File: src/rtl/axis_video_sink.sv
// AXI4-Stream to VGA-style raster sink.
// Buffers {tuser,tlast,tdata} in a show-ahead FIFO, free-runs the raster
// timing counters and aligns the incoming stream to frame start.
// Optional feature macro: AXIS_VIDEO_SINK_ERR_CNT_EN adds a saturating
// 16-bit err_count output that counts sync_err pulses.
//
// state     | meaning
// ----------+--------------------------------------------------------------
// ST_SEARCH | not aligned; drop non-SOF beats, hold SOF beat until (0,0)
// ST_LOCKED | aligned; pop one beat per active pixel, check SOF/EOL framing
module axis_video_sink #(
  parameter int H_RES      = 640,
  parameter int V_RES      = 480,
  parameter int H_FP       = 16,
  parameter int H_SYNC     = 96,
  parameter int H_BP       = 48,
  parameter int V_FP       = 10,
  parameter int V_SYNC     = 2,
  parameter int V_BP       = 33,
  parameter int FIFO_DEPTH = 16
) (
  input  logic        clk,
  input  logic        reset,
  input  logic [23:0] tdata,
  input  logic        tvalid,
  input  logic        tuser,
  input  logic        tlast,
  output logic        tready,
  output logic        video_on,
  output logic [9:0]  pixel_x,
  output logic [9:0]  pixel_y,
  output logic        hsync,
  output logic        vsync,
  output logic [11:0] rgb_out,
  output logic        locked,
  output logic        underflow,
  output logic        sync_err
`ifdef AXIS_VIDEO_SINK_ERR_CNT_EN
  ,
  output logic [15:0] err_count
`endif
);

  localparam int H_TOTAL = H_RES + H_FP + H_SYNC + H_BP;
  localparam int V_TOTAL = V_RES + V_FP + V_SYNC + V_BP;
  localparam int AW      = $clog2(FIFO_DEPTH);

  typedef enum logic {ST_SEARCH = 1'b0, ST_LOCKED = 1'b1} state_t;

  state_t      r_state, w_state_nxt;
  logic [9:0]  r_h_cnt, r_v_cnt;
  logic        w_h_wrap, w_v_wrap;
  logic        w_active, w_origin, w_line_end;

  logic [25:0]   r_mem [FIFO_DEPTH];
  logic [AW-1:0] r_wr_ptr, r_rd_ptr;
  logic [AW:0]   r_count, w_count_nxt;
  logic          r_tready;
  logic          w_push, w_pop, w_empty;
  logic [25:0]   w_head;
  logic          w_show, w_err, w_uflow;

  logic        r_video_on, r_hsync, r_vsync, r_sync_err, r_underflow;
  logic [9:0]  r_pixel_x, r_pixel_y;
  logic [11:0] r_rgb;
  logic        w_unused_bits;

  assign w_h_wrap   = (r_h_cnt == 10'(H_TOTAL - 1));
  assign w_v_wrap   = (r_v_cnt == 10'(V_TOTAL - 1));
  assign w_active   = (r_h_cnt < 10'(H_RES)) && (r_v_cnt < 10'(V_RES));
  assign w_origin   = (r_h_cnt == 10'd0) && (r_v_cnt == 10'd0);
  assign w_line_end = (r_h_cnt == 10'(H_RES - 1));

  // Free-running raster counters; the line counter steps on pixel wrap.
  always_ff @(posedge clk or negedge reset) begin
    if (!reset) begin
      r_h_cnt <= '0;
      r_v_cnt <= '0;
    end else begin
      r_h_cnt <= w_h_wrap ? 10'd0 : r_h_cnt + 10'd1;
      if (w_h_wrap) r_v_cnt <= w_v_wrap ? 10'd0 : r_v_cnt + 10'd1;
    end
  end

  // tready is registered from the next occupancy so it never sees tvalid
  // combinationally and stays low for the whole cycle the FIFO is full.
  assign w_push      = tvalid && r_tready;
  assign w_empty     = (r_count == '0);
  assign w_head      = r_mem[r_rd_ptr];
  assign w_count_nxt = r_count + (AW+1)'(w_push) - (AW+1)'(w_pop);

  // FIFO storage; contents are don't-care until written.
  always_ff @(posedge clk) begin
    if (w_push) r_mem[r_wr_ptr] <= {tuser, tlast, tdata};
  end

  // FIFO pointers, occupancy and registered ready.
  always_ff @(posedge clk or negedge reset) begin
    if (!reset) begin
      r_wr_ptr <= '0;
      r_rd_ptr <= '0;
      r_count  <= '0;
      r_tready <= 1'b0;
    end else begin
      if (w_push) r_wr_ptr <= r_wr_ptr + AW'(1);
      if (w_pop)  r_rd_ptr <= r_rd_ptr + AW'(1);
      r_count  <= w_count_nxt;
      r_tready <= (w_count_nxt != (AW+1)'(FIFO_DEPTH));
    end
  end

  // Alignment state register.
  always_ff @(posedge clk or negedge reset) begin
    if (!reset) r_state <= ST_SEARCH;
    else        r_state <= w_state_nxt;
  end

  // Next state, pop and framing checks.
  always_comb begin
    w_state_nxt = r_state;
    w_pop       = 1'b0;
    w_show      = 1'b0;
    w_err       = 1'b0;
    w_uflow     = 1'b0;
    case (r_state)
      ST_SEARCH: begin
        if (!w_empty) begin
          if (!w_head[25]) begin
            w_pop = 1'b1;
          end else if (w_origin) begin
            w_pop       = 1'b1;
            w_show      = 1'b1;
            w_state_nxt = ST_LOCKED;
          end
        end
      end
      ST_LOCKED: begin
        if (w_active) begin
          if (w_empty) begin
            w_err       = 1'b1;
            w_uflow     = 1'b1;
            w_state_nxt = ST_SEARCH;
          end else begin
            w_pop  = 1'b1;
            w_show = 1'b1;
            if ((w_head[25] && !w_origin) || (w_head[24] != w_line_end)) begin
              w_err       = 1'b1;
              w_state_nxt = ST_SEARCH;
            end
          end
        end
      end
      default: w_state_nxt = ST_SEARCH;
    endcase
  end

  // Registered video outputs, one clock behind the counters.
  always_ff @(posedge clk or negedge reset) begin
    if (!reset) begin
      r_video_on  <= 1'b0;
      r_pixel_x   <= '0;
      r_pixel_y   <= '0;
      r_hsync     <= 1'b1;
      r_vsync     <= 1'b1;
      r_rgb       <= '0;
      r_sync_err  <= 1'b0;
      r_underflow <= 1'b0;
    end else begin
      r_video_on  <= w_active;
      r_pixel_x   <= w_active ? r_h_cnt : 10'd0;
      r_pixel_y   <= w_active ? r_v_cnt : 10'd0;
      r_hsync     <= !((r_h_cnt >= 10'(H_RES + H_FP)) && (r_h_cnt < 10'(H_RES + H_FP + H_SYNC)));
      r_vsync     <= !((r_v_cnt >= 10'(V_RES + V_FP)) && (r_v_cnt < 10'(V_RES + V_FP + V_SYNC)));
      r_rgb       <= w_show ? {w_head[23:20], w_head[15:12], w_head[7:4]} : 12'd0;
      r_sync_err  <= w_err;
      r_underflow <= r_underflow | w_uflow;
    end
  end

  assign w_unused_bits = ^{w_head[19:16], w_head[11:8], w_head[3:0]};

  assign tready    = r_tready;
  assign video_on  = r_video_on;
  assign pixel_x   = r_pixel_x;
  assign pixel_y   = r_pixel_y;
  assign hsync     = r_hsync;
  assign vsync     = r_vsync;
  assign rgb_out   = r_rgb;
  assign locked    = (r_state == ST_LOCKED);
  assign underflow = r_underflow;
  assign sync_err  = r_sync_err;

`ifdef AXIS_VIDEO_SINK_ERR_CNT_EN
  logic [15:0] r_err_count;

  // Saturating count of framing errors.
  always_ff @(posedge clk or negedge reset) begin
    if (!reset)                               r_err_count <= '0;
    else if (w_err && r_err_count != 16'hFFFF) r_err_count <= r_err_count + 16'd1;
  end

  assign err_count = r_err_count;
`endif

endmodule

File: config.mk
export PLATFORM = asap7
export DESIGN_NAME = axis_video_sink
export DESIGN_NICKNAME = d
export VERILOG_FILES = /design/src/rtl/axis_video_sink.sv
export SDC_FILE = /design/constraint.sdc
export NUM_CORES = 1
export LEC_CHECK = 0
export ABC_AREA = 1
export ABC_CLOCK_PERIOD_IN_PS = 490
export BUFFER_PORTS_ARGS = -buffer_cell BUFx2_ASAP7_75t_R
export CORE_MARGIN = 1.2
export CORE_UTILIZATION = 43
export CORNER = BC
export CTS_CLUSTER_DIAMETER = 30
export DETAILED_ROUTE_END_ITERATION = 12
export PLACE_DENSITY = 0.7
export SYNTH_ARGS = -nofsm -noshare
export SYNTH_HDL_FRONTEND = slang
export SYNTH_SLANG_ARGS = --single-unit
File: constraint.sdc
# times in ps, capacitances in fF
create_clock -name clk -period 490 [get_ports clk]
set_clock_uncertainty 5 [all_clocks]
set_input_delay 49 -clock clk [delete_from_list [all_inputs] [get_ports clk]]
set_output_delay 49 -clock clk [all_outputs]
set_load 2 [all_outputs]
File: asap7_excerpts/config.mk
# From asap7/config.mk (excerpt)
# A value set with ?= is a default, which the design's own settings replace.
export DONT_USE_CELLS          = *x1p*_ASAP7* *xp*_ASAP7*
export DONT_USE_CELLS          += SDF* ICG*
export MIN_ROUTING_LAYER       ?= M2
export MIN_CLK_ROUTING_LAYER   ?= M4
export MAX_ROUTING_LAYER       ?= M7
File: asap7_excerpts/tech.lef
# From asap7/lef/asap7_tech_1x_201209.lef (excerpt)
LAYER M1
  TYPE ROUTING ;
  DIRECTION VERTICAL ;
  PITCH 0.036 ;
  WIDTH 0.018 ;
END M1
LAYER M2
  TYPE ROUTING ;
  DIRECTION HORIZONTAL ;
  WIDTH 0.018 ;
  PITCH 0.045 0.036 ;
END M2
LAYER M3
  TYPE ROUTING ;
  DIRECTION VERTICAL ;
  PITCH 0.036 ;
  WIDTH 0.018 ;
END M3
LAYER M4
  TYPE ROUTING ;
  DIRECTION HORIZONTAL ;
  PITCH 0.048 ;
  WIDTH 0.024 ;
END M4
LAYER M5
  TYPE ROUTING ;
  DIRECTION VERTICAL ;
  PITCH 0.048 ;
  WIDTH 0.024 ;
END M5
LAYER M6
  TYPE ROUTING ;
  DIRECTION HORIZONTAL ;
  PITCH 0.064 ;
  WIDTH 0.032 ;
END M6
LAYER M7
  TYPE ROUTING ;
  DIRECTION VERTICAL ;
  PITCH 0.064 ;
  WIDTH 0.032 ;
  TYPE ROUTING ;
  DIRECTION VERTICAL ;
END M7
# From asap7/lef/asap7sc7p5t_28_R_1x_220121a.lef (excerpt)
SITE asap7sc7p5t
  CLASS CORE ;
  SIZE 0.054 BY 0.270 ;
END asap7sc7p5t
File: asap7_excerpts/setRC.tcl
# From asap7/setRC.tcl (excerpt)
# kohm/um and fF/um, for estimates until the routed wires are extracted.
set_layer_rc -layer M2 -resistance 4.62311E-02 -capacitance 1.84542E-01
set_layer_rc -layer M3 -resistance 3.63251E-02 -capacitance 1.53955E-01
set_layer_rc -layer M4 -resistance 2.03083E-02 -capacitance 1.89434E-01
set_layer_rc -layer M5 -resistance 1.93005E-02 -capacitance 1.71593E-01
set_layer_rc -layer M6 -resistance 1.18619E-02 -capacitance 1.76146E-01
set_layer_rc -layer M7 -resistance 1.25311E-02 -capacitance 1.47030E-01
set_wire_rc -signal -resistance 3.23151E-02 -capacitance 1.73323E-01
set_wire_rc -clock -resistance 5.13971E-02 -capacitance 1.44549E-01
File: asap7_excerpts/cells.lib
/* Excerpt of the cell library that the flow read, with its values unchanged. Cells: for some kinds
   of gate, the type with the most total area after synthesis (run 1). Some cells of the worst setup
   path after synthesis (run 1) are included. Delay tables are given for some arcs of that path, cut
   to the rows and columns near its slews and loads. The other tables are samples, cut to their
   first index points. Units and nominal conditions, the same in each file, are given once. Other
   cells, attributes and tables are omitted. */
/* asap7/lib/NLDM/asap7sc7p5t_AO_RVT_FF_nldm_211120.lib.gz */
library (asap7sc7p5t_AO_RVT_FF_nldm_211120) {
  delay_model : table_lookup;
  capacitive_load_unit (1,ff);
  leakage_power_unit : "1pW";
  time_unit : "1ps";
  voltage_unit : "1V";
  nom_temperature : 0;
  nom_voltage : 0.77;
  operating_conditions (PVT_0P77V_0C) {
    process : 1;
    temperature : 0;
    voltage : 0.77;
  }
  cell (AO21x1_ASAP7_75t_R) {
    area : 0.08748;
    leakage_power () {
      value : 82.0151;
    }
    pin (Y) {
      direction : output;
      function : "(A1 * A2) + (B)";
    }
    pin (A1) {
      direction : input;
      capacitance : 0.620008;
      rise_capacitance : 0.620008;
      fall_capacitance : 0.611597;
    }
    pin (A2) {
      direction : input;
      capacitance : 0.634173;
      rise_capacitance : 0.634173;
      fall_capacitance : 0.634001;
    }
    pin (B) {
      direction : input;
      capacitance : 0.634463;
      rise_capacitance : 0.626818;
      fall_capacitance : 0.634463;
    }
  }
}
/* asap7/lib/NLDM/asap7sc7p5t_OA_RVT_FF_nldm_211120.lib.gz */
library (asap7sc7p5t_OA_RVT_FF_nldm_211120) {
  cell (OA21x2_ASAP7_75t_R) {
    area : 0.10206;
    leakage_power () {
      value : 118.393;
    }
    pin (Y) {
      direction : output;
      function : "(A1 * B) + (A2 * B)";
    }
    pin (A1) {
      direction : input;
      capacitance : 0.618357;
      rise_capacitance : 0.61012;
      fall_capacitance : 0.618357;
    }
    pin (A2) {
      direction : input;
      capacitance : 0.64849;
      rise_capacitance : 0.64849;
      fall_capacitance : 0.648421;
    }
    pin (B) {
      direction : input;
      capacitance : 0.636321;
      rise_capacitance : 0.636321;
      fall_capacitance : 0.629252;
    }
  }
}
/* asap7/lib/NLDM/asap7sc7p5t_SIMPLE_RVT_FF_nldm_211120.lib.gz */
library (asap7sc7p5t_SIMPLE_RVT_FF_nldm_250407) {
  lu_table_template (delay_template_7x7) {
    variable_1 : input_net_transition;
    variable_2 : total_output_net_capacitance;
  }
  power_lut_template (power_template_7x7) {
    variable_1 : input_transition_time;
    variable_2 : total_output_net_capacitance;
  }
  cell (NOR2x1_ASAP7_75t_R) {
    area : 0.08748;
    cell_leakage_power : 45.8729;
    leakage_power () {
      value : 45.8729;
    }
    pin (Y) {
      direction : output;
      function : "(!A * !B)";
      internal_power () {
        related_pin : "B";
        rise_power (power_template_7x7) {
          index_1 ("5, 10");
          index_2 ("0.72, 1.44, 2.88");
          values ( \
            "0.582777, 0.596245, 0.607077", \
            "0.567803, 0.578972, 0.593691" \
          );
        }
      }
    }
    pin (A) {
      direction : input;
      capacitance : 1.08944;
      rise_capacitance : 1.05275;
      fall_capacitance : 1.08944;
    }
    pin (B) {
      direction : input;
      capacitance : 1.10419;
      rise_capacitance : 1.10419;
      fall_capacitance : 1.10223;
    }
  }
  cell (NOR3x1_ASAP7_75t_R) {
    area : 0.16038;
    pin (Y) {
      direction : output;
      function : "(!A * !B * !C)";
      timing () {
        related_pin : "A";
        timing_sense : negative_unate;
        timing_type : combinational;
        cell_rise (delay_template_7x7) {
          index_1 ("5, 10, 20");
          index_2 ("1.44, 2.88");
          values ( \
            "8.56408, 12.4378", \
            "9.92119, 13.8058", \
            "12.2477, 16.7024" \
          );
        }
      }
    }
    pin (A) {
      direction : input;
      capacitance : 1.43523;
      rise_capacitance : 1.43523;
      fall_capacitance : 1.43052;
    }
    pin (B) {
      direction : input;
      capacitance : 1.39649;
      rise_capacitance : 1.34722;
      fall_capacitance : 1.39649;
    }
    pin (C) {
      direction : input;
      capacitance : 1.3572;
      rise_capacitance : 1.30257;
      fall_capacitance : 1.3572;
    }
  }
  cell (OR3x1_ASAP7_75t_R) {
    area : 0.08748;
    pin (Y) {
      direction : output;
      function : "(A) + (B) + (C)";
      timing () {
        related_pin : "A";
        timing_sense : positive_unate;
        timing_type : combinational;
        cell_rise (delay_template_7x7) {
          index_1 ("5, 10");
          index_2 ("0.72, 1.44");
          values ( \
            "9.98553, 12.0661", \
            "11.3922, 13.4754" \
          );
        }
      }
    }
    pin (A) {
      direction : input;
      capacitance : 0.653695;
      rise_capacitance : 0.653695;
      fall_capacitance : 0.652467;
    }
    pin (B) {
      direction : input;
      capacitance : 0.613187;
      rise_capacitance : 0.60146;
      fall_capacitance : 0.613187;
    }
    pin (C) {
      direction : input;
      capacitance : 0.646268;
      rise_capacitance : 0.633163;
      fall_capacitance : 0.646268;
    }
  }
  cell (XOR2x2_ASAP7_75t_R) {
    area : 0.16038;
    pin (Y) {
      direction : output;
      function : "(A * !B) + (!A * B)";
      timing () {
        related_pin : "A";
        timing_sense : non_unate;
        timing_type : combinational;
        cell_rise (delay_template_7x7) {
          index_1 ("5, 10, 20");
          index_2 ("1.44, 2.88");
          values ( \
            "23.4709, 26.0977", \
            "24.9618, 27.5928", \
            "27.5547, 30.1879" \
          );
        }
      }
    }
    pin (A) {
      direction : input;
      capacitance : 0.995826;
      rise_capacitance : 0.918719;
      fall_capacitance : 0.995826;
    }
    pin (B) {
      direction : input;
      capacitance : 1.08174;
      rise_capacitance : 1.08174;
      fall_capacitance : 1.0752;
    }
  }
}
/* asap7/lib/NLDM/asap7sc7p5t_SEQ_RVT_FF_nldm_220123.lib */
library (asap7sc7p5t_SEQ_RVT_FF_nldm_220123) {
  lu_table_template (delay_template_7x7) {
    variable_1 : input_net_transition;
    variable_2 : total_output_net_capacitance;
  }
  power_lut_template (passive_power_template_7x1) {
    variable_1 : input_transition_time;
  }
  cell (DFFASRHQNx1_ASAP7_75t_R) {
    area : 0.37908;
    pin (QN) {
      direction : output;
      function : "IQN";
      timing () {
        related_pin : "CLK";
        timing_sense : non_unate;
        timing_type : rising_edge;
        cell_fall (delay_template_7x7) {
          index_1 ("5, 10");
          index_2 ("5.76, 11.52");
          values ( \
            "56.3899, 71.9257", \
            "57.9249, 73.4601" \
          );
        }
      }
    }
    pin (CLK) {
      direction : input;
      capacitance : 0.503152;
      rise_capacitance : 0.503152;
      fall_capacitance : 0.502958;
    }
    pin (D) {
      direction : input;
      capacitance : 0.623429;
      rise_capacitance : 0.623429;
      fall_capacitance : 0.620511;
    }
    pin (RESETN) {
      direction : input;
      capacitance : 0.802909;
      rise_capacitance : 0.802909;
      fall_capacitance : 0.800303;
    }
    pin (SETN) {
      direction : input;
      capacitance : 1.16446;
      rise_capacitance : 1.16211;
      fall_capacitance : 1.16446;
    }
    ff (IQN,IQNN) {
      clear : "!SETN";
      clocked_on : "CLK";
      next_state : "!D";
      preset : "!RESETN";
    }
  }
  cell (DFFHQNx1_ASAP7_75t_R) {
    area : 0.2916;
    leakage_power () {
      value : 150.698;
    }
    pin (QN) {
      direction : output;
      function : "IQN";
    }
    pin (CLK) {
      direction : input;
      capacitance : 0.52201;
      rise_capacitance : 0.517449;
      fall_capacitance : 0.52201;
      internal_power () {
        when : "(!D * !QN)";
        fall_power (passive_power_template_7x1) {
          index_1 ("5, 10");
          values ( \
            "0.729938, 0.724046" \
          );
        }
      }
    }
    pin (D) {
      direction : input;
      capacitance : 0.62135;
      rise_capacitance : 0.62135;
      fall_capacitance : 0.619256;
    }
    ff (IQN,IQNN) {
      clocked_on : "CLK";
      next_state : "!D";
    }
  }
}
; After elaboration in Yosys (flattened, before gate mapping)
; Memory sizes are Yosys's and may differ from the RTL's.
; Cells that the tools add are included.
[word_totals]
regBits = 72
ram_bits = 416
inputBits = 29
out_inout_bits = 39
wordCells = 75
mem_count = 1
[mem_list]
columns = memory, depth, word_bits, rd, rd_ports_with_merged_regs, wr, line_no
row1 = r_mem, 16, 26, 1, 0, 1, 55  ; logic [25:0] r_mem [FIFO_DEPTH];
[classes]
addsub = 6
n_lt_le_gt_ge = 6
n_eq_ne = 5
n_mux = 27
bitwise = 2
reduce_logical = 13
[op_table]
columns = cell, n
row1 = $mux 10, 4
row2 = $eq 10x10->1 const B, 3
row3 = $add 10x1->10 const B, 2
row4 = $logic_not 10->1, 2
row5 = $lt 10x10->1 const B, 2
row6 = $lt 10x9->1 const B, 2
row7 = $mux 1, 19
row8 = $mux 12, 1
row9 = $ge 10x10->1 const B, 1
row10 = $ge 10x9->1 const B, 1
row11 = $add 4x1->4 const B, 2
row12 = $logic_and 1x1->1, 6
row13 = $pmux 1 s2, 3
row14 = $add 5x1->5, 1
row15 = $logic_not 5->1, 1
row16 = $ne 5x5->1 const B, 1
row17 = $sub 5x1->5, 1
row18 = $logic_not 1->1, 3
row19 = $logic_or 1x1->1, 1
row20 = $ne 1x1->1, 1
row21 = $not 1->1, 1
row22 = $or 1x1->1, 1

; Longest topological paths before layout
; Gate-level depths: netlist (run 1).
[depth]
word_depth = 9
mapped_depth = 20
mapped_depth_nobuf = 19

; Worst setup path before layout (run 1)
; No wires, ideal clock.
[synth_timing]
kind = reg2reg
from = register r_rd_ptr[1]
to = register r_tready (netlist: tready)
setup_time_ps = 15.1
arrival_time_ps = 320.4
required_ps = 469.9
path_slack_ps = 149.5
path_stages_with_launch = 19
n_path_buf = 1
period_less_slack_ps = 340.5
path_cell_list = DFFASRHQNx1 -> INVx2 -> BUFx3 -> AOI21x1 -> NOR3x1 -> NOR2x1 -> OAI21x1 -> NAND2x1 -> OAI21x1 -> NOR2x2 -> OAI21x1 -> FAx1 -> INVx1 -> NOR2x1 -> AO32x1 -> XOR2x2 -> OR3x1 -> AOI21x1 -> OAI21x1
[synth_via]
elab_chain_cells = 6
[synth_lines]
columns = item, line_no
row1 = "start, declared", 56  ; logic [AW-1:0] r_wr_ptr, r_rd_ptr;
row2 = "start signal, assigned", 106  ; if (w_pop) r_rd_ptr <= r_rd_ptr + AW'(1);
row3 = $mem_v2 16x26, n/a
row4 = $mux 1, 128  ; if (!w_head[25]) begin
row5 = $mux 1, 127  ; if (!w_empty) begin
row6 = $pmux 1 s2, 125  ; case (r_state)
row7 = $sub 5x1->5, 90  ; assign w_count_nxt = r_count + (AW+1)'(w_push) - (AW+1)'(w_pop);
row8 = $ne 5x5->1, 108  ; r_tready <= (w_count_nxt != (AW+1)'(FIFO_DEPTH));
row9 = "end signal, assigned", 108
row10 = "end, declared", 58  ; logic r_tready;
; No other way between the ends.
; A chain may end at the register's enable or synchronous reset.

; Final worst setup path (run 1)
[layout_timing]
from = register r_rd_ptr[0]
to = register r_tready (netlist: tready)
; The elaborated chain is that of the path after synthesis.

; The excerpt's cells in the synthesized netlist (run 1)
[synth_cell_usage]
columns = cell_type, n, total_area_um2
row1 = DFFHQNx1, 224, 65.318
row2 = DFFASRHQNx1, 71, 26.915
row3 = NOR2x1, 233, 20.383
row4 = AO21x1, 228, 19.945
row5 = OA21x2, 135, 13.778
row6 = XOR2x2, 18, 2.887
row7 = NOR3x1, 3, 0.481
row8 = OR3x1, 2, 0.175
row9 = other types (29), 653, 49.630
row10 = all cells, 1567, 199.513

; Cell delays on the worst setup path before layout (run 1)
; No wires, ideal clock.
[synth_launch]
kind = reg2reg
launch_clk_at_ps = 0.0
[synth_arcs]
columns = cell_type, arc, edge_in_out, in_slew_ps, fanout, load_fF, arc_delay_ps
row1 = DFFASRHQNx1, CLK->QN, rise->fall, 0.0, 4, 6.23, 56.1
row2 = INVx2, A->Y, fall->rise, 42.6, 5, 4.40, 18.6
row3 = BUFx3, A->Y, rise->rise, 22.9, 10, 7.79, 22.8
row4 = AOI21x1, B->Y, rise->fall, 18.9, 1, 1.43, 10.0
row5 = NOR3x1, A->Y, fall->rise, 12.6, 2, 2.30, 12.9
row6 = NOR2x1, A->Y, rise->fall, 20.6, 1, 1.22, 12.5
row7 = OAI21x1, A1->Y, fall->rise, 13.5, 1, 1.08, 11.0
row8 = NAND2x1, B->Y, rise->fall, 13.8, 1, 1.08, 7.7
row9 = OAI21x1, A2->Y, fall->rise, 9.7, 4, 5.31, 20.5
row10 = NOR2x2, B->Y, rise->fall, 37.4, 2, 2.31, 13.0
row11 = OAI21x1, A1->Y, fall->rise, 15.6, 3, 3.45, 18.0
row12 = FAx1, CI->CON, rise->fall, 26.7, 1, 0.68, 16.5
row13 = INVx1, A->Y, fall->rise, 21.6, 3, 2.67, 15.8
row14 = NOR2x1, B->Y, rise->fall, 20.6, 1, 0.51, 8.1
row15 = AO32x1, A3->Y, fall->fall, 13.8, 1, 1.00, 24.9
row16 = XOR2x2, A->Y, fall->rise, 10.1, 2, 1.34, 24.8
row17 = OR3x1, A->Y, rise->rise, 8.8, 1, 1.24, 12.6
row18 = AOI21x1, B->Y, rise->fall, 10.3, 1, 1.38, 8.0
row19 = OAI21x1, B->Y, fall->rise, 15.3, 1, 0.62, 6.5
[synth_capture]
arrival_time_ps = 320.4
required_ps = 469.9
path_slack_ps = 149.5

==> results of run 1 <==
## layer usage
layer	track usage	share of wire	vias to the layer above
M1	-	-	5029
M2	0.1921	0.41	6948
M3	0.1681	0.50	555
M4	0.01185	0.076	55
M5	0.01184	0.018	3
M6	0	0.00026	0
M7	0	0	-
## final cells by class
cell class	count	area (um^2)	share of cell area
Inverter	295	13.03	0.06155
Multi-Input combinational cell	883	87.04	0.4110
Clock buffer	22	5.905	0.02788
Tie cell	72	3.149	0.01487
Sequential cell	295	92.23	0.4356
Timing Repair Buffer	67	5.059	0.02389
Tap cell	158	4.607	0.02176
Clock inverter	8	0.7290	0.003443
## flip-flops by register name, summed over array words and instances (netlist names), 4 cells and up
signal    cells
pixel_x      10
rgb_out      12
r_h_cnt      10
r_wr_ptr      4
r_rd_ptr      4
r_v_cnt      10
r_mem       224
pixel_y       9
r_count       5
## critical path, cell delays in order (launching register included)
cell	delay (ps)
DFFASRHQNx1	58
BUFx6f	30
NAND2x1	34
OAI21x1	13
NOR3x1	17
NOR2x1	13
OAI21x1	12
NAND2x1	8
OAI21x1	22
NOR2x2	14
OAI21x1	19
FAx1	17
INVx1	17
NOR2x1	9
AO32x1	26
XOR2x2	25
OR3x1	13
AOI21x1	8
OAI21x1	7
## synth_stat cells
| master | number |
|---|---|
| NOR2x2 | 4 |
| AO221x1 | 39 |
| TIEHIx1 | 1 |
| OA21x2 | 135 |
| BUFx2 | 88 |
| AND3x4 | 2 |
| AO21x1 | 228 |
| XOR2x2 | 18 |
| AND2x2 | 36 |
| BUFx12f | 2 |
| INVx2 | 4 |
| AND5x1 | 3 |
| OR4x1 | 2 |
| BUFx3 | 2 |
| TIELOx1 | 1 |
| OAI21x1 | 16 |
| AND4x1 | 7 |
| AND2x4 | 1 |
| AOI211x1 | 6 |
| INVx6 | 1 |
| AO32x1 | 1 |
| OA22x2 | 5 |
| NAND2x1 | 71 |
| NOR2x1 | 233 |
| INVx1 | 290 |
| NOR3x1 | 3 |
| OA211x2 | 4 |
| OAI22x1 | 11 |
| AOI21x1 | 18 |
| AND3x1 | 24 |
| OR5x1 | 2 |
| OR3x1 | 2 |
| DFFHQNx1 | 224 |
| DFFASRHQNx1 | 71 |
| NAND3x1 | 1 |
| AO22x1 | 10 |
| FAx1 | 1 |
## repair_timing
action                     CTS  global route
setup endpoints to repair    0             0
hold buffers                 4             1
hold endpoints to repair    11             1
## worst max-delay path by stage
stage	start	end	slack, ps	cells after the start
final	r_rd_ptr[0]	tready	91	18
after global routing	r_rd_ptr[0]	tready	72	18
after CTS	r_rd_ptr[0]	tready	91	18
after detailed placement	r_rd_ptr[0]	tready	92	18
after global placement	r_rd_ptr[0]	tready	99	18
after floorplan	r_rd_ptr[1]	tready	149	18
## power by group through the flow
stage | clock network [mW] | registers, mW | logic [mW]
6_report | 0.678 | 1.62 | 1.83
3_5_place_dp | 0 | 1.65 | 1.82
2_1_floorplan | 0 | 1.63 | 1.66
4_1_cts | 0.685 | 1.62 | 1.83
3_3_place_gp | 0 | 1.65 | 1.80
5_1_grt | 0.708 | 1.63 | 1.92
## metrics by stage
| stage | cells | worst slack (ps) | hold WS (ps) | utilization | cell area, um^2 |
|---|---|---|---|---|---|
| 2_1_floorplan | 1637 | 149.5 | 18.21 | - | 202.6 |
| 3_3_place_gp | 1765 | 98.59 | 33.02 | 0.4467 | 204.8 |
| 3_5_place_dp | 1765 | 92.27 | 33.87 | 0.4467 | 204.8 |
| 4_1_cts | 1799 | 91.11 | 1.938 | 0.4618 | 211.7 |
| 5_1_grt | 1800 | 71.68 | 2.613 | 0.4619 | 211.8 |
| 6_report | 1800 | 90.56 | 4.728 | 0.4619 | 211.8 |
## logic make-up (layout without fill, tap and decap cells)
group | Yosys count | count (layout) | synth area share
XOR/XNOR | 18 | 18 | 0.01447
flip-flops | 295 | 295 | 0.4623
buffers and inverters | 387 | 392 | 0.1010
AND/OR/NAND/NOR | 391 | 391 | 0.1769
AO/OA/AOI/OAI | 473 | 473 | 0.2439
other | 2 | 72 | 0.0004385
adder cells (fa/ha/maj) | 1 | 1 | 0.001023
==> impl_metrics.yaml, run 1 <==
status:
  outcome: "finished, final reports clean"
clocking:
  root_buffer: "BUFx8"
  insertion_delay_ps: 68
  clk_path_buf_depth: 3
  clkTransAtPathRegs_ps: 15
  cts_resized: 0
  htree_levels: 1
  cts.sinks: 295
  tritoncts: "built"
  cts_setup_buffers: 0
  numCtsBuffers: 17
power_and_ir_drop:
  power_frac_clock: 0.164
  internal-power_mw: 2.696
  p_leak_nw: 110.3
  fin_total_pwr_mw: 4.131
  combPwrFrac: 0.444
  p_switching_mw: 1.435
  power_frac_seq: 0.392
  powerDensity_nw_per_um2: 19510
  netSwitchingFraction: 0.3473
  ir_worst_vdd_uv: 8000
hold_path:
  min_from: "tlast"
  min_to: "r_mem[4][24]"
  hold_path_class: "in2reg"
  whs_path_depth: 2
floorplan:
  fp.dieArea_um2: 573.1
  start_util: 0.4352
  row_count: 79
  io_pins: 68
  die_h_um: 23.94
  core_um2: 458.4
  die_x_um: 23.94
grt:
  grt_pass1_vias: 11680
  grt_pass1_wl_um: 6030
  grt_util_all_layers: 0.07934
  grt_overflow: 0
  grt_max_degree: 72
placed_design:
  portBuffers: 54
  gp_congestion: 0.5421
  dp_hpwl_um: 2328
detailed_routing:
  routedWlPerCell_um: 2.124
  drt-initial-drc-count: 266
  drt-vias-per-instance: 6.994
  drt_pass1_iterations: 4
  routed_wl_um: 3823
  wirelength_m2_um: 1556
  dr_wl_m4_um: 289
  dr_total_vias: 12590
  m3_length_um: 1904
  drc_errors: 0
  ant_nets: 0
layout:
  finish.net_count: 1661
  mostFrequentLayoutCells: "291 x INVx1, 233 x NOR2x1, 228 x AO21x1"
  mostFrequentLayoutCell: "INVx1"
  syn_to_final_growth_pct: 6.138
  num-fill-cells: 2286
  layout-drive-gt1-share: 0.1864
  diodes: 0
synthesis:
  syn_area_per_cell_um2: 0.1273
  synthTopCellsByArea: "DFFHQNx1 33%, DFFASRHQNx1 13%, NOR2x1 10%"
  yosys_warnings: 1
  syn_area_um2: 199.5
  yosysTopAreaCellShare: 0.3274
  yosys_register_bits: 295
  yosys.area.top_type: "DFFHQNx1"
  synth-seq-area-share: 0.4623
  synthCells: 1567
  ys_types: 37
timing:
  slew_headroom: 0.2033
  setup-tns-final_ps: 0
  final-hold-violation-count: 0
  worst_pin_slew_ps: 255.0
  slew_viol_final: 0
  fmax_mhz: 2504
  min_period_over_period: 0.8152
  rsz0062_at_grt: "false"
  min_period_ps: 399.4
  setup_violations: 0
setup_path:
  crit_required_ps: 537
  worstSetupStartpointType: "flip-flop"
  crit_arrival_ps: 446
  critPathMaxFanout: 63
  crit_type: "reg2reg"
  worstReg2RegEnd: "tready"
  ff2ff_path_depth: 18
  r2r_slack_ps: 91
  r2r-start: "r_rd_ptr[0]"
  end_kind: "flip-flop"
flow_run:
  cap_viol_max_count: 0
Power figures use the tool's default switching activity.
==> inputs of run 2 (changes only) <==
ABC_AREA = 0   (was 1)
ABC_CLOCK_PERIOD_IN_PS = 420   (was 490)
clock period = 420 ps   (was 490 ps; I/O delays follow)
==> run 2 against run 1 <==
Compared with the run above: sequential cell count unchanged; register-to-register slack worse by 53 ps; synthesized area down 0.94%; global-route usage up 0.23 points; via count up 3.5%; cell count down 3.1%; utilization up 0.37 points; sequential share of layout area up 0.43 points; power up 25%; largest cell class unchanged; largest power group unchanged; maximum frequency up 4.4%; worst setup slack worse by 53 ps; critical path depth down 4.
==> impl_metrics.yaml, run 2 <==
clocking:
  numCtsBuffers: 17
  insertion_delay_ps: 68
  cts.sinks: 295
  root_buffer: "BUFx8"
  htree_levels: 1
  tritoncts: "built"
  clkTransAtPathRegs_ps: 16
  cts_resized: 0
  clk_path_buf_depth: 3
power_and_ir_drop:
  power_frac_seq: 0.407
  fin_total_pwr_mw: 5.159
  powerDensity_nw_per_um2: 24600
  p_switching_mw: 1.764
  ir_worst_vdd_uv: 9435
  p_leak_nw: 121.0
  power_frac_clock: 0.150
  combPwrFrac: 0.443
  netSwitchingFraction: 0.3419
  internal-power_mw: 3.395
detailed_routing:
  routed_wl_um: 3933
  drt-vias-per-instance: 7.466
  drc_errors: 0
  dr_total_vias: 13030
  drt-initial-drc-count: 312
  routedWlPerCell_um: 2.254
  drt_pass1_iterations: 4
  ant_nets: 0
layout:
  num-fill-cells: 2190
  utilization: 0.4657
  largest_reg_flops: 224
  syn_to_final_growth_pct: 6.101
  mostFrequentLayoutCells: "224 x DFFHQNx1, 183 x NAND2x1, 175 x AO21x1"
  fin_cells: 1745
  finish.net_count: 1608
  diodes: 0
  mostFrequentLayoutCell: "DFFHQNx1"
  layout-drive-gt1-share: 0.2391
  top_register: "r_mem"
hold_path:
  hold_path_class: "in2reg"
synthesis:
  yosys.area.top_type: "DFFHQNx1"
  ys.flop_type: "DFFHQNx1"
  synthTopCellsByArea: "DFFHQNx1 33%, DFFASRHQNx1 14%, NAND2x1 8.1%"
  synth-simple-area-share: 0.2387
  synth_comb_area_leader: "simple AND/OR/NAND/NOR gates"
  syn_area_per_cell_um2: 0.1299
  yosys_warnings: 1
  synth_most_common_cell: "DFFHQNx1"
  synthAdderAreaFrac: 0.001033
  yosysTopAreaCellShare: 0.3305
  synthCells: 1521
  synth_common_cells: "224 x DFFHQNx1, 183 x NAND2x1, 175 x AO21x1"
  synth_xor_area_frac: 0.01623
  async_flop_share: 0.2407
  syn_area_um2: 197.6
  ys_types: 33
  synth_compound_area_frac: 0.1965
  yosys_register_bits: 295
  synth-seq-area-share: 0.4667
placed_design:
  gp_congestion: 0.5514
  dp_hpwl_um: 2406
  placed_cells: 1705
  portBuffers: 54
grt:
  grt_max_degree: 97
  grt_util_all_layers: 0.08164
  grt_pass1_vias: 11340
  grt_pass1_wl_um: 6029
  grt_overflow: 0
floorplan:
  io_pins: 68
  fp.dieArea_um2: 568.3
  die_h_um: 23.84
  core_um2: 450.3
  die_x_um: 23.84
  row_count: 78
  start_util: 0.4389
setup_path:
  crit_type: "reg2reg"
  crit_required_ps: 467
  critPathMaxFanout: 6
  worstSetupStartpointType: "flip-flop"
  end_kind: "flip-flop"
  crit_arrival_ps: 429
timing:
  min_period_over_period: 0.9106
  rsz0062_at_grt: "false"
  fmax_mhz: 2615
  setup-tns-final_ps: 0
  final-hold-violation-count: 0
  min_period_ps: 382.5
  worst_pin_slew_ps: 223.4
  holdWs_ps: 2.098
  setup_violations: 0
  slew_viol_final: 0
  slew_headroom: 0.3018
flow_run:
  cap_viol_max_count: 0
status:
  outcome: "finished, final reports clean"
[run 2: changes by cell type in the layout (fill, tap and decap cells not counted), moves of 47 or more]
| cell | previous run | this run |
|---|---|---|
| AO21x1 | 228 | 175 |
| AND3x1 | 24 | 71 |
| NAND2x1 | 71 | 183 |
| OA211x2 | 4 | 103 |
| NOR2x1 | 233 | 139 |
| INVx1 | 291 | 168 |
| OR3x1 | 2 | 63 |
[run 2: timing repair]
action | in CTS | in global routing
setup buffers | 0 | 0
endpoints found under the hold margin | 48 | 9
hold buffers | 8 | 2
setup endpoints to repair | 0 | 0
[run 2: final cells by class]
| class | count | area (um^2) | share of cell area |
|---|---|---|---|
| Clock buffer | 22 | 5.672 | 0.02705 |
| Timing Repair Buffer | 85 | 6.561 | 0.03129 |
| Inverter | 168 | 7.348 | 0.03504 |
| Tap cell | 156 | 4.549 | 0.02169 |
| Tie cell | 72 | 3.149 | 0.01502 |
| Clock inverter | 8 | 0.7582 | 0.003615 |
| Sequential cell | 295 | 92.23 | 0.4398 |
| Multi-Input combinational cell | 939 | 89.43 | 0.4265 |
[run 2: stage by stage]
step / cell area (um^2) / worst slack, ps
after floorplan: 200.7 / 45.51
after global placement: 202.5 / 47.05
after detailed placement: 202.5 / 42.61
after CTS: 209.6 / 37.94
after global routing: 209.7 / 25.71
final: 209.7 / 37.53
[run 2: worst max-delay path, cell delays in order, from the launching register on]
cell and delay [ps]:
DFFASRHQNx1 58, AND4x1 27, AND4x1 27, AND4x1 33, AND2x2 22, NOR2x1 17, AND3x1 20, OR3x1 30
FAx1 29, INVx1 10, OR4x1 26, OA21x2 14, XOR2x2 20, NAND2x1 11, AO211x2 17
[run 2: worst paths after layout]
| check | startpoint | end | slack, ps | cells after the start |
|---|---|---|---|---|
| max in group asynchronous | reset | r_wr_ptr[3] | 312 | 2 |
| min | tdata[13] | r_mem[6][13] | 2 | 2 |
| max reg2reg | r_v_cnt[4] | tready | 38 | 14 |
| min in group asynchronous | reset | pixel_y[3] | 3 | 1 |
| max | r_v_cnt[4] | tready | 38 | 14 |
| min reg2reg | r_h_cnt[0] | r_h_cnt[0] | 40 | 0 |
[run 2: cell families after synthesis]
group / Yosys count
fa+ha+maj: 1
flops: 295
simple gates: 532
buf+inv: 285
other cells: 2
compound gates: 386
xor+xnor: 20
[run 2: power by group through the flow]
stage | clock network [mW] | logic [mW] | registers, mW
2_1_floorplan | 0 | 2.11 | 2.08
4_1_cts | 0.783 | 2.27 | 2.10
6_report | 0.775 | 2.29 | 2.10
5_1_grt | 0.813 | 2.38 | 2.12
3_3_place_gp | 0 | 2.24 | 2.13
3_5_place_dp | 0 | 2.26 | 2.13
[run 2: routing by layer]
layer	GRT usage	routed length, um	vias to the layer above
M3	0.1633	1878	670
M2	0.2052	1621	7273
M1	-	-	5013
M4	0.01535	351	69
M6	0	0	2
M5	0.01334	76	2
M7	0.0008929	4	-
==> inputs of run 3 (changes only) <==
ABC_AREA = 1   (was 0)
CORE_ASPECT_RATIO = 2   (was not set)
==> run 3 against run 2 <==
Compared with the run above: worst setup slack worse by 4.9 ps; worst hold slack worse by 1.2 ps; clock power fell by 6.7%; sequential share of layout area is 1.1 points lower; global-route usage rose by 0.32 points; critical path depth grew 4; sequential power shrank 10%; register-to-register slack worse by 5 ps; power decreased by 7.8%; maximum frequency fell by 1.3%; die area grew 2.0%; combinational power down 7%; critical path type unchanged; critical endpoint unchanged.
==> impl_metrics.yaml, run 3 (same netlist as run 1, synthesis figures left out) <==
floorplan:
  io_pins: 68
  start_util: 0.4348
  row_count: 112
  core_um2: 458.9
  die_h_um: 32.86
  fp.dieArea_um2: 579.4
  die_x_um: 17.63
setup_path:
  crit_family: "compound AO/OA/AOI/OAI gates"
  cp_slowest_cell: "DFFASRHQNx1"
  worstReg2RegEnd: "tready"
  crit_required_ps: 464
  worst-path-buf-inv: 2
  worstSetupStartpointType: "flip-flop"
  cp_cell_sequence: "INVx2 > NAND2x1 > OAI21x1 > NOR3x1 > NOR2x1 > OAI21x1 > NAND2x1 > OAI21x1 > NOR2x2 > OAI21x1 > FAx1 > INVx1 > NOR2x1 > AO32x1 > XOR2x2 > OR3x1 > AOI21x1 > OAI21x1"
  cpPeakStageDelay_ps: 63
  startpoint: "r_rd_ptr[1]"
  crit_arrival_ps: 431
  crit_path_frequent_cell: "OAI21x1"
  end_kind: "flip-flop"
  r2r_slack_ps: 33
  ff2ff_path_depth: 18
  critPathMaxFanout: 14
  r2r-start: "r_rd_ptr[1]"
  crit_type: "reg2reg"
clocking:
  cts_resized: 0
  clk_path_buf_depth: 3
  htree_levels: 1
  holdBufCountCts: 8
  numCtsBuffers: 15
  insertion_delay_ps: 66
  cts.sinks: 295
  tritoncts: "built"
  cts_setup_buffers: 0
  root_buffer: "BUFx8"
  clkTransAtPathRegs_ps: 20
timing:
  fmax_mhz: 2581
  worst_pin_slew_ps: 250.6
  setup-tns-final_ps: 0
  slew_headroom: 0.2168
  min_period_over_period: 0.9224
  min_period_ps: 387.4
  rsz0062_at_grt: "false"
  final-hold-violation-count: 0
  slew_viol_final: 0
  setup_violations: 0
hold_path:
  min_to: "r_mem[1][7]"
  whs_path_depth: 3
  hold_path_class: "in2reg"
  min_from: "tdata[7]"
layout:
  finalInstanceArea_um2: 215.0
  mostFrequentLayoutCells: "290 x INVx1, 233 x NOR2x1, 228 x AO21x1"
  layout-drive-gt1-share: 0.1963
  finish.net_count: 1683
  mostFrequentLayoutCell: "INVx1"
  seq_area_um2: 92.23
  diodes: 0
  largest_reg_flops: 224
  syn_to_final_growth_pct: 7.746
  multi_input_area_um2: 87.04
  top_register: "r_mem"
  num-fill-cells: 2349
power_and_ir_drop:
  powerDensity_nw_per_um2: 22120
  p_leak_nw: 112.0
  ir_worst_vdd_uv: 6754
detailed_routing:
  drc_errors: 0
  drt-initial-drc-count: 270
  routed_wl_um: 4106
  drt_pass1_iterations: 4
  ant_nets: 0
  drt-vias-per-instance: 6.815
  dr_total_vias: 12850
  routedWlPerCell_um: 2.178
grt:
  grt_pass1_vias: 11860
  grt_overflow: 0
  grt_pass1_wl_um: 6242
  grt_util_all_layers: 0.08479
  grt_max_degree: 50
placed_design:
  gp_congestion: 0.5484
  dp_hpwl_um: 2742
  place_area_um2: 208.4
  portBuffers: 54
flow_run:
  cap_viol_max_count: 0
status:
  outcome: "finished, final reports clean"
-- run 3: cell count changes in the layout (fill, tap and decap cells not counted), sizes merged, moves of 12 or more --
cell,previous run,this run
XNOR2,12,0
AO221,1,39
INV,176,298
AO21,176,228
AND3,71,26
OR3,63,2
OA21,89,135
NAND2,183,71
AOI21,4,18
NOR2,139,237
OA211,103,4
-- run 3: area by class of cell --
class	count	area share
Sequential cell	295	0.4291
Multi-Input combinational cell	883	0.4049
Inverter	295	0.06063
Timing Repair Buffer	91	0.03276
Tap cell	224	0.03039
Clock buffer	21	0.02476
Tie cell	72	0.01465
Clock inverter	4	0.002849
-- run 3: power breakdown --
| part | internal [mW] | total [mW] | switching [mW] |
|---|---|---|---|
| Sequential | 1.72 | 1.89 | 0.173 |
| Combinational | 1.02 | 2.14 | 1.12 |
| Clock | 0.358 | 0.723 | 0.365 |
-- run 3: worst max path at each step --
stage                        end  slack, ps  depth (start not counted)
after floorplan           tready         79                         18
after global placement    tready         44                         19
after detailed placement  tready         38                         18
after CTS                 tready         38                         18
after global routing      tready         22                         19
final                     tready         33                         18
-- run 3: worst reg2reg max path, delay by kind of cell, from the launching register on --
kind	cells	stage delay, ps
XOR/XNOR	1	26
buffers and inverters	2	51
flip-flops	1	63
AO/OA/AOI/OAI	7	107
AND/OR/NAND/NOR	7	103
adder cells (fa/ha/maj)	1	18
-- run 3: layer usage --
| metal | part of all wire | GRT usage | vias to the layer above | wire length [um] |
|---|---|---|---|---|
| M7 | 0 | 0 | - | 0 |
| M6 | 0 | 0 | 0 | 0 |
| M5 | 0.016 | 0.01425 | 0 | 67 |
| M4 | 0.074 | 0.01140 | 41 | 305 |
| M3 | 0.57 | 0.2067 | 531 | 2330 |
| M2 | 0.34 | 0.1709 | 7205 | 1403 |
| M1 | - | - | 5070 | - |
-- run 3: per-stage QoR --
step | power [mW] | instances | util | worst slack (ps) | hold slack [ps]
after global routing | 4.895 | 1885 | 0.4685 | 21.93 | 3.345
after floorplan | 3.841 | 1637 | - | 79.46 | 11.21
after detailed placement | 4.051 | 1851 | 0.4541 | 38.37 | 34.06
final | 4.756 | 1885 | 0.4685 | 32.61 | 0.8758
after global placement | 4.032 | 1851 | 0.4541 | 44.01 | 32.93
after CTS | 4.761 | 1884 | 0.4683 | 38.09 | 0.2975
